$ cat config.mk
export PLATFORM = asap7
export DESIGN_NAME = mem_access
export DESIGN_NICKNAME = d
export VERILOG_FILES = /design/src/rtl/mem_access.sv
export SDC_FILE = /design/constraint.sdc
export NUM_CORES = 1
export LEC_CHECK = 0
export BUFFER_PORTS_ARGS = -buffer_cell BUFx4_ASAP7_75t_R
export CORE_ASPECT_RATIO = 1.2
export CORE_UTILIZATION = 46
export CORNER = BC
export DETAILED_ROUTE_END_ITERATION = 8
export PLACE_DENSITY_LB_ADDON = 0.3
export SYNTH_ARGS = -nofsm -noshare
export SYNTH_HDL_FRONTEND = slang
export SYNTH_SLANG_ARGS = --single-unit
$ cat constraint.sdc
# times in ps, capacitances in fF
create_clock -name clk -period 170 [get_ports clk]
set_input_delay 8.5 -clock clk [delete_from_list [all_inputs] [get_ports clk]]
set_output_delay 8.5 -clock clk [all_outputs]
set_load 5 [all_outputs]
$ cat src/rtl/mem_access.sv
// Memory-access stage: accepts execute results, runs single-outstanding data-memory
// transactions, and drives one registered register-file write-back port.
module mem_access #(
    parameter int unsigned ADDR_W      = 32,
    parameter bit          CHECK_ALIGN = 1'b1
) (
    input  logic              clk,
    input  logic              rstn,
    input  logic              in_valid,
    output logic              in_ready,
    input  logic [31:0]       result,
    input  logic              mem_read_enabled,
    input  logic              mem_write_enabled,
    input  logic [ADDR_W-1:0] mem_write_dest,
    input  logic [31:0]       mem_write_data,
    input  logic              reg_write_enabled,
    input  logic [4:0]        reg_write_dest,
    output logic              d_req_valid,
    input  logic              d_req_ready,
    output logic              d_req_we,
    output logic [ADDR_W-1:0] d_req_addr,
    output logic [31:0]       d_req_wdata,
    input  logic              d_resp_valid,
    input  logic [31:0]       d_resp_rdata,
    output logic              wb_enabled,
    output logic [4:0]        wb_dest,
    output logic [31:0]       wb_data,
    output logic              misaligned
);

    typedef enum logic [1:0] {IDLE, REQ, RESP} state_t;

    state_t              state_q, state_d;
    logic                d_req_valid_q, d_req_valid_d;
    logic                d_req_we_q, d_req_we_d;
    logic [ADDR_W-1:0]   d_req_addr_q, d_req_addr_d;
    logic [31:0]         d_req_wdata_q, d_req_wdata_d;
    logic                wb_enabled_q, wb_enabled_d;
    logic [4:0]          wb_dest_q, wb_dest_d;
    logic [31:0]         wb_data_q, wb_data_d;
    logic                misaligned_q, misaligned_d;
    logic [4:0]          ld_dest_q, ld_dest_d;

    assign in_ready = (state_q == IDLE);

    always_comb begin
        state_d       = state_q;
        d_req_valid_d = d_req_valid_q;
        d_req_we_d    = d_req_we_q;
        d_req_addr_d  = d_req_addr_q;
        d_req_wdata_d = d_req_wdata_q;
        wb_enabled_d  = 1'b0;
        wb_dest_d     = wb_dest_q;
        wb_data_d     = wb_data_q;
        misaligned_d  = 1'b0;
        ld_dest_d     = ld_dest_q;

        unique case (state_q)
            IDLE: begin
                if (in_valid) begin
                    if (mem_read_enabled || mem_write_enabled) begin
                        if (CHECK_ALIGN && (mem_write_dest[1:0] != 2'b00)) begin
                            misaligned_d = 1'b1;
                        end else begin
                            // read takes priority when both enables are set
                            state_d       = REQ;
                            d_req_valid_d = 1'b1;
                            d_req_we_d    = !mem_read_enabled;
                            d_req_addr_d  = mem_write_dest;
                            if (!mem_read_enabled) begin
                                d_req_wdata_d = mem_write_data;
                            end
                            ld_dest_d = reg_write_enabled ? reg_write_dest : '0;
                        end
                    end else if (reg_write_enabled && (reg_write_dest != '0)) begin
                        wb_enabled_d = 1'b1;
                        wb_dest_d    = reg_write_dest;
                        wb_data_d    = result;
                    end
                end
            end
            REQ: begin
                if (d_req_ready) begin
                    d_req_valid_d = 1'b0;
                    state_d       = d_req_we_q ? IDLE : RESP;
                end
            end
            RESP: begin
                if (d_resp_valid) begin
                    state_d = IDLE;
                    if (ld_dest_q != '0) begin
                        wb_enabled_d = 1'b1;
                        wb_dest_d    = ld_dest_q;
                        wb_data_d    = d_resp_rdata;
                    end
                end
            end
            default: state_d = IDLE;
        endcase
    end

    always_ff @(posedge clk or negedge rstn) begin
        if (!rstn) begin
            state_q       <= IDLE;
            d_req_valid_q <= 1'b0;
            d_req_we_q    <= 1'b0;
            d_req_addr_q  <= '0;
            d_req_wdata_q <= '0;
            wb_enabled_q  <= 1'b0;
            wb_dest_q     <= '0;
            wb_data_q     <= '0;
            misaligned_q  <= 1'b0;
            ld_dest_q     <= '0;
        end else begin
            state_q       <= state_d;
            d_req_valid_q <= d_req_valid_d;
            d_req_we_q    <= d_req_we_d;
            d_req_addr_q  <= d_req_addr_d;
            d_req_wdata_q <= d_req_wdata_d;
            wb_enabled_q  <= wb_enabled_d;
            wb_dest_q     <= wb_dest_d;
            wb_data_q     <= wb_data_d;
            misaligned_q  <= misaligned_d;
            ld_dest_q     <= ld_dest_d;
        end
    end

    assign d_req_valid = d_req_valid_q;
    assign d_req_we    = d_req_we_q;
    assign d_req_addr  = d_req_addr_q;
    assign d_req_wdata = d_req_wdata_q;
    assign wb_enabled  = wb_enabled_q;
    assign wb_dest     = wb_dest_q;
    assign wb_data     = wb_data_q;
    assign misaligned  = misaligned_q;

endmodule
Word level (Yosys, flattened, before mapping)
Cells that the tools add are included.

cells by class
  equality and inequality tests = 10
  multiplexer cells = 35
  bitwise logic cells = 2
  reduce and logical (&&, ||, !) cells = 14

operators with widths
  cell                                                              count
  32-bit 2-to-1 mux                                                 5
  32-bit one-hot mux with 2 select lines                            1
  5-bit 2-to-1 mux                                                  6
  5-bit AND reduction                                               3
  1-bit 2-to-1 mux                                                  13
  2-bit 2-to-1 mux                                                  6
  2-bit != test (second input constant)                             6
  5-bit one-hot mux with 2 select lines                             1
  5-bit nonzero test                                                2
  2-bit one-hot mux with 3 select lines                             1
  6-bit AND reduction                                               1
  2-bit nonzero test                                                3
  2-bit by 1-bit != test with 1-bit output (second input constant)  2
  1-bit one-hot mux with 2 select lines                             2
  4-bit AND reduction                                               1
  2-bit by 1-bit == test with 1-bit output (second input constant)  1
  2-bit == test (second input constant)                             1
  2-bit zero test                                                   1
  1-bit inverter                                                    2
  1-bit logical AND                                                 1
  1-bit zero test                                                   1
  1-bit logical OR                                                  1

storage, ports and cells
  register bits after elaboration = 112
  input port bits = 141

Depth between registers and ports, before layout
Gate-level depths: netlist of the first run.

  depth in word-level cells = 6
  mapped depth = 7
  depth with buffers taken out = 4

Worst setup path before layout of the first run
No wires, ideal clock.

  kind = register to register
  from = register state_q[1]
  to = register wb_data_q[27] (netlist: wb_data[27])
  arrival time = 166.1 ps
  slack = -10.7 ps
  cell stages (with the launch flop) = 7
  buffers on the path = 2
  cell sequence = DFFASRHQNx1 INVx1 BUFx2 BUFx2 AND3x1 AO21x1 AO21x2

on the way
  longest elaborated chain between the ends = 3

ends and longest elaborated chain
  item                                                   line  RTL
  start: declaration                                     33    state_t state_q, state_d;
  start signal: assignment                               115   state_q <= state_d;
  2-bit == test or 2-bit zero test (tied branches)       58    unique case (state_q)
  2-bit != test (no line), or another cell as far along  n/a
  6-bit AND reduction (no line)                          n/a
  end signal: assignment                                 122   wb_data_q <= wb_data_d;
  end: declaration                                       40    logic [31:0] wb_data_q, wb_data_d;

Several ways; a longest one is shown, not always the timed one.
A chain may end at the register's enable or synchronous reset.

Worst setup path in the final report of the first run
  from = register state_q[0]
  to = register d_req_wdata_q[6] (netlist: d_req_wdata[6])

on the way
  longest elaborated chain between the ends = 2

ends and longest elaborated chain
  item                           line  RTL
  2-bit zero test                58
  5-bit AND reduction (no line)  n/a
  end signal: assignment         119   d_req_wdata_q <= d_req_wdata_d;
  end: declaration               37    logic [31:0] d_req_wdata_q, d_req_wdata_d;

No other way between the ends.

==> results of run 1 <==
[cell usage in the layout (no fill, tap or decap), types with 34 or more instances in the layout]
master       Yosys  routed
BUFx2           22     274
BUFx4            0     256
INVx1          114     113
DFFASRHQNx1    112     112
TIEHIx1          1     112
AO21x1          80      79
AND3x1          45      44
AOI211x1        37      37
OA21x2          34      34
[flip-flops by register name, summed over array words and instances (netlist names), 2 cells and up]
| signal | cells |
|---|---|
| d_req_wdata | 32 |
| d_req_addr | 32 |
| wb_data | 32 |
| ld_dest_q | 5 |
| wb_dest | 5 |
| state_q | 2 |
[kinds of logic (layout without fill, tap and decap cells)]
group | Yosys count | in the layout | synth area share (%)
DFF | 112 | 112 | 51.1
AOI/OAI and AO/OA | 183 | 183 | 24.4
buffers and inverters | 156 | 704 | 11.2
other | 1 | 112 | 0.0527
and+or+nand+nor | 123 | 123 | 13.2
[worst register-to-register path: cells and delay by family, from the launching register on]
| kind | cells | stage delay (ps) |
|---|---|---|
| flip-flops | 1 | 46 |
| AND/OR/NAND/NOR | 3 | 58 |
| buffers and inverters | 3 | 52 |
| AO/OA/AOI/OAI | 1 | 17 |
[Yosys cell counts]
library cell / instances
AOI211x1: 37
NAND2x1: 35
NOR3x1: 1
BUFx4f: 2
OR4x1: 1
OR5x1: 2
NOR2x1: 1
AND4x1: 1
BUFx12f: 3
NAND3x1: 1
OA21x2: 34
DFFASRHQNx1: 112
AO21x2: 30
OR3x1: 2
BUFx2: 22
BUFx3: 7
INVx1: 114
AND3x1: 45
TIEHIx1: 1
AO21x1: 80
BUFx6f: 5
OA211x2: 1
OR2x2: 2
AND2x2: 32
BUFx5: 3
AO32x1: 1
[layout make-up]
cell class	count	area, µm²	share of cell area (%)
clock buffers	9	0.919	0.645
clock inverters	7	0.860	0.604
flip-flops and latches	112	42.5	29.8
well taps	108	3.15	2.21
inverters	114	5.00	3.51
multi-input cells	306	32.6	22.9
repair buffers	574	52.5	36.9
tie cells	112	4.90	3.44
[per-layer routing]
metal  part of all wire [%]  up-vias  global-route usage [%]
M1                        -     3049                       -
M2                       29     4269                    23.0
M3                       54      717                    26.4
M4                       12      171                    4.96
M5                      5.1        2                    3.91
M6                        0        0                       0
M7                        0        -                       0
[repair_timing]
| item | CTS | global route |
|---|---|---|
| gates resized for setup | 32 | 32 |
| pin swaps | 0 | 2 |
| cloned | 5 | 6 |
| hold buffers | 213 | 60 |
| endpoints found under the setup margin | 87 | 101 |
| setup buffers | 4 | 4 |
| hold endpoints to repair | 157 | 52 |
[power by group through the flow]
stage | combinational (mW) | sequential [mW] | clock (mW)
floorplan | 1.40 | 1.56 | 0
global placement | 2.18 | 1.59 | 0
detailed placement | 2.19 | 1.59 | 0
CTS | 2.33 | 1.57 | 0.521
global route | 2.48 | 1.60 | 0.545
finish | 2.40 | 1.59 | 0.518
[worst paths after layout]
path / to / cells after the start
min in group asynchronous: d_req_we$_DFFE_PN0P_ / 5
max: d_req_wdata[6]$_DFFE_PN0P_ / 7
min: wb_dest[3]$_DFFE_PN0P_ / 4
min reg2reg: d_req_valid$_DFFE_PN0P_ / 2
max reg2reg: d_req_wdata[6]$_DFFE_PN0P_ / 7
max in group asynchronous: d_req_wdata[19]$_DFFE_PN0P_ / 5
[stage by stage]
stage	setup TNS [ps]	utilization [%]
CTS	-486	76.2
global route	-1372	80.0
floorplan	-160	-
global placement	-28.7	65.2
finish	-789	80.0
detailed placement	-85.9	65.2
==> results by group, run 1 <==
Clock network
  • Clock latency reported for the late side of the worst-skew pair: 51 ps
  • CTS root buffer: BUFx4
  • Clk slew on worst S/H paths: 25 ps
  • Clock Tree Buf Depth: 2
  • CTS buffer count: 9
  • Clock Sinks: 112
  • H-tree levels: 3
  • CTS tree: done

Pwr
  • Pwr Density: 31,700 mW/mm²
  • NetSw: 1.77 mW
  • Switching power share of the total: 39.2%
  • Combinational fraction of design power: 53.3%
  • Leakage: 79.0 nW
  • Clock power frac: 11.5%
  • Worst VDD drop: 8.50 mV
  • Int Power: 2.74 mW
  • Power consumption: 4.51 mW
  • Reg power frac: 35.2%

Placement
  • Placed cell areas: 116 µm²
  • Dpl ws: -4.19 ps
  • Port Buffers: 246
  • Dpl hpwl: 1540 µm
  • Placed cell count: 1,034
  • Routability Congestion: 0.562

Synthesis
  • Synthesized instance count: 575
  • Top cell type's share of synthesized area: 51.1%
  • Cell taking the most area after synthesis: DFFASRHQNx1
  • Post-synthesis sequential area ratio: 51.1%
  • Syn Std Cell Area: 83.0 µm²
  • Synth top area cells: DFFASRHQNx1, AO21x1, AOI211x1
  • FF+latch count, synth: 112
  • Synthesized area per cell: 0.144 µm²
  • Warnings from Yosys: 1
  • Cell variety after synth: 26

Worst setup path
  • CP Class: flop to flop
  • Critical-path top delay cell: DFFASRHQNx1
  • Bufs and invs on worst path: 3
  • Crit-path cells: BUFx3, NAND3x1, OR4x2, BUFx6f, BUFx12f, NAND2x2, OA21x2
  • Worst Setup Start Kind: flop
  • Worst endpoint data arrival time: 223 ps
  • Flop2flop setup slack: -14 ps
  • CP max FO: 7
  • R2r startpoint: state_q[0]$_DFFE_PN0P_
  • Element type at the critical path end: flop
  • Worst Setup SP: state_q[0]$_DFFE_PN0P_
  • Cell family with most CP delay: simple AND/OR/NAND/NOR gates
  • Worst EP required: 209 ps
  • CP max stage delay: 46 ps

Timing
  • Final worst-path cycle share: 108%
  • Fin Clk Skew: 4.23 ps
  • Final setup margin: -14.0 ps
  • Fin. max-slew vios: 0
  • Slew @ Worst Pin: 147 ps
  • Setup-failing EPs final: 101
  • RSZ-0062 raised after global routing: yes
  • Fmax: 5430 MHz
  • Max-Slew Margin vs Limit: 53.9%
  • Fin. Hold Viols: 0
  • WHS: 2.15 ps
  • Post-layout min period: 184 ps

Job
  • Max-cap violation count: 0

Global route
  • GR Overflow Total: 0
  • GRT Overall Usage: 12.0%
  • Number of global-route vias before repair: 7,649
  • First-pass GRT wire length: 3710 µm
  • Largest net degree at the start of global routing: 41

Die
  • Die Area: 238 µm²
  • Row count: 54
  • I/O Pins: 247
  • Core Region: 178 µm²
  • Die height: 16.7 µm
  • Overall die width: 14.3 µm
  • Starting Density: 46.7%

Routing
  • M3 routed WL: 1390 µm
  • M2 WL: 741 µm
  • Drt via density: 6.12
  • DR vias: 8,208
  • DR pass1 iterations: 4
  • DR WL/cell: 1.92 µm
  • M4 routed WL: 308 µm
  • # DRC: 0
  • Routed WL: 2570 µm
  • Antenna viol nets, final: 0
  • Detailed router's first-iteration violation count: 248

Min path
  • Hold path startpoint: reg_write_dest[3]
  • Hold Path Class: input port to flop

Cells and area
  • Post-Layout Inst Area: 142 µm²
  • # fillers: 735
  • Final nets: 1,370
  • Finished Layout Cells: 1,342
  • # diodes: 0
  • Area grow syn2layout: 71.4%
  • Share of layout cells above drive strength 1: 57.8%

Status
  • Status: finished, violations left
  • Failing checks: setup timing
Note: power is estimated with default switching activity, not from simulation.
==> run 2: changes to the inputs <==
BUFFER_PORTS_ARGS = -buffer_cell BUFx2_ASAP7_75t_R   (was -buffer_cell BUFx4_ASAP7_75t_R)
REMOVE_ABC_BUFFERS = 1   (was default)
==> run 2 against run 1 <==
Effect of this change: the flow still finishes with violations (setup timing); core utilization shrank 2.1 points; critical path depth grew 1; flip-flop and latch count is the same; critical endpoint is now d_req_addr[21]$_DFFE_PN0P_.
==> results by group, run 2 (same netlist as run 1, synthesis figures left out) <==
Worst setup path
  • R2r startpoint: state_q[1]$_DFFE_PN0P_ (was state_q[0]$_DFFE_PN0P_)
  • CP max FO: 6 (was 7)
  • Worst Setup SP: state_q[1]$_DFFE_PN0P_ (was state_q[0]$_DFFE_PN0P_)
  • Levels on crit path: 8 (was 7)
  • Critical-path top delay cell: DFFASRHQNx1 (unchanged)
  • Worst endpoint data arrival time: 238 ps (was 223 ps)
  • Bufs and invs on worst path: 4 (was 3)
  • CP max stage delay: 47 ps (was 46 ps)
  • Worst EP required: 219 ps (was 209 ps)
  • FF-to-FF path depth: 8 (was 7)
  • Crit-path cells: BUFx3, NAND3x2, BUFx3, BUFx6f, NOR3x2, BUFx4, AND2x2, AO21x1 (was BUFx3, NAND3x1, OR4x2, BUFx6f, BUFx12f, NAND2x2, OA21x2)
  • Worst Setup Start Kind: flop (unchanged)
  • CP most frequent cell: BUFx3
  • Element type at the critical path end: flop (unchanged)
  • Cell family with most CP delay: buffers and inverters (was simple AND/OR/NAND/NOR gates)
  • CP Class: flop to flop (unchanged)
  • Flop2flop setup slack: -19 ps (was -14 ps)

Routing
  • Detailed router's first-iteration violation count: 186 (was 248)
  • Antenna viol nets, final: 0 (unchanged)
  • DR pass1 iterations: 4 (unchanged)
  • # DRC: 0 (unchanged)
  • Routed WL: 2680 µm (was 2570 µm)
  • DR WL/cell: 1.97 µm (was 1.92 µm)
  • Drt via density: 6.10 (was 6.12)
  • DR vias: 8,276 (was 8,208)

Status
  • Failing checks: setup timing (unchanged)
  • Status: finished, violations left (unchanged)

Cells and area
  • Area grow syn2layout: 66.8% (was 71.4%)
  • Share of layout cells above drive strength 1: 59.6% (was 57.8%)
  • Most common cell after layout, fill and taps aside: BUFx2 (unchanged)
  • Register area: 42.5 µm² (unchanged)
  • Most frequent cells in the layout: BUFx2, INVx1, DFFASRHQNx1, TIEHIx1, AO21x1 (was BUFx2, BUFx4, INVx1)
  • Final nets: 1,386 (was 1,370)
  • Finished Layout Cells: 1,357 (was 1,342)
  • Multi-input gate area: 33.9 µm² (was 32.6 µm²)
  • Final Core Density: 77.9% (was 80.0%)
  • Post-Layout Inst Area: 139 µm² (was 142 µm²)
  • # fillers: 743 (was 735)
  • # diodes: 0 (unchanged)

Pwr
  • Pwr Density: 31,300 mW/mm² (was 31,700 mW/mm²)
  • Worst VDD drop: 9.75 mV (was 8.50 mV)
  • Power consumption: 4.34 mW (was 4.51 mW)
  • Leakage: 75.2 nW (was 79.0 nW)

Placement
  • Dpl hpwl: 1510 µm (was 1540 µm)
  • Routability Congestion: 0.556 (was 0.562)
  • Port Buffers: 246 (unchanged)
  • Placed cell areas: 109 µm² (was 116 µm²)
  • Placed cell count: 1,033 (was 1,034)

Job
  • Max-cap violation count: 0 (unchanged)

Timing
  • Max-Slew Margin vs Limit: 76.2% (was 53.9%)
  • RSZ-0062 raised after global routing: yes (unchanged)
  • Slew @ Worst Pin: 76.0 ps (was 147 ps)
  • Final setup margin: -18.5 ps (was -14.0 ps)
  • Final worst-path cycle share: 111% (was 108%)
  • WHS: 2.07 ps (was 2.15 ps)
  • Setup-failing EPs final: 110 (was 101)
  • Post-layout min period: 189 ps (was 184 ps)
  • Fin. Hold Viols: 0 (unchanged)
  • Fmax: 5300 MHz (was 5430 MHz)
  • Fin. max-slew vios: 0 (unchanged)
  • Fin Clk Skew: 4.81 ps (was 4.23 ps)

Clock network
  • Clock Tree Buf Depth: 2 (unchanged)
  • CTS tree: done (unchanged)
  • CTS root buffer: BUFx4 (unchanged)
  • Clk slew on worst S/H paths: 26 ps (was 25 ps)
  • Clock latency reported for the late side of the worst-skew pair: 51 ps (about the same)
  • H-tree levels: 3 (unchanged)
  • Clock Sinks: 112 (unchanged)
  • CTS buffer count: 9 (unchanged)

Die
  • Overall die width: 14.3 µm (unchanged)
  • I/O Pins: 247 (unchanged)
  • Row count: 54 (unchanged)
  • Starting Density: 46.7% (unchanged)
  • Core Region: 178 µm² (unchanged)
  • Die Area: 238 µm² (unchanged)
  • Die height: 16.7 µm (unchanged)

Global route
  • First-pass GRT wire length: 3760 µm (was 3710 µm)
  • Number of global-route vias before repair: 7,722 (was 7,649)
  • GR Overflow Total: 0 (unchanged)
  • Largest net degree at the start of global routing: 38 (was 41)
  • GRT Overall Usage: 12.2% (was 12.0%)

Min path
  • Hold Path Stages: 5 (was 4)
  • Hold path startpoint: mem_write_dest[16] (was reg_write_dest[3])
  • Hold Path Class: input port to flop (unchanged)
-- run 2: changes by cell type in the layout (fill, tap and decap cells not counted), moves of 2 or more --
cell and change:
BUFx2 +251, BUFx4 -245, NAND2x1 -14, NAND2x2 +14, BUFx6f +6, AND2x2 -5, AND2x4 +5, BUFx3 +3
BUFx12f +2
-- run 2: what timing repair did --
action / in CTS / in global routing
pin swaps: 2 / 11
endpoints found under the setup margin: 70 / 108
setup buffers: 11 / 4
gates resized for setup: 68 / 32
gates cloned: 5 / 9
endpoints found under the hold margin: 134 / 66
hold buffers: 214 / 66
-- run 2: area by class of cell --
class                           count  share of cell area [%]
Timing Repair Buffer              590                    34.1
Sequential cell                   112                    30.6
Multi-Input combinational cell    306                    24.5
Inverter                          114                    3.62
Tie cell                          112                    3.54
Tap cell                          108                    2.27
Clock buffer                       10                   0.831
Clock inverter                      5                   0.495
-- run 2: layer usage --
| layer | vias up | wire, µm | track usage, % | part of all wire [%] |
|---|---|---|---|---|
| M1 | 3078 | - | - | - |
| M2 | 4319 | 793 | 24.5 | 30 |
| M3 | 714 | 1420 | 26.7 | 53 |
| M4 | 163 | 312 | 4.31 | 12 |
| M5 | 2 | 153 | 4.09 | 5.7 |
| M6 | 0 | 0 | 0 | 0 |
| M7 | - | 0 | 0 | 0 |
-- run 2: worst reg2reg max path: stages (launching register included) --
cell	delay, ps
DFFASRHQNx1	47
BUFx3	20
NAND3x2	12
BUFx3	15
BUFx6f	12
NOR3x2	18
BUFx4	31
AND2x2	16
AO21x1	17
-- run 2: where the power goes --
part	switching [mW]	internal, mW	leakage [nW]
sequential	0.242	1.36	13.1
clock	0.351	0.191	1.28
combinational	1.19	1.00	60.9
total	1.79	2.55	75.2
-- run 2: worst paths after layout --
check	endpoint
worst max-delay path	d_req_addr[21]$_DFFE_PN0P_
worst min-delay path	d_req_addr[16]$_DFFE_PN0P_
worst min register to register	state_q[1]$_DFFE_PN0P_
min in group asynchronous	d_req_addr[12]$_DFFE_PN0P_
max in group asynchronous	wb_dest[1]$_DFFE_PN0P_
worst max register to register	d_req_addr[21]$_DFFE_PN0P_
-- run 2: metrics by stage --
| stage | worst slack, ps | setup TNS, ps |
|---|---|---|
| after global routing | -23.4 | -1995 |
| final | -18.5 | -1421 |
| after CTS | -12.5 | -692 |
| after global placement | -11.5 | -580 |
| after detailed placement | -13.8 | -636 |
| after floorplan | -238 | -20015 |
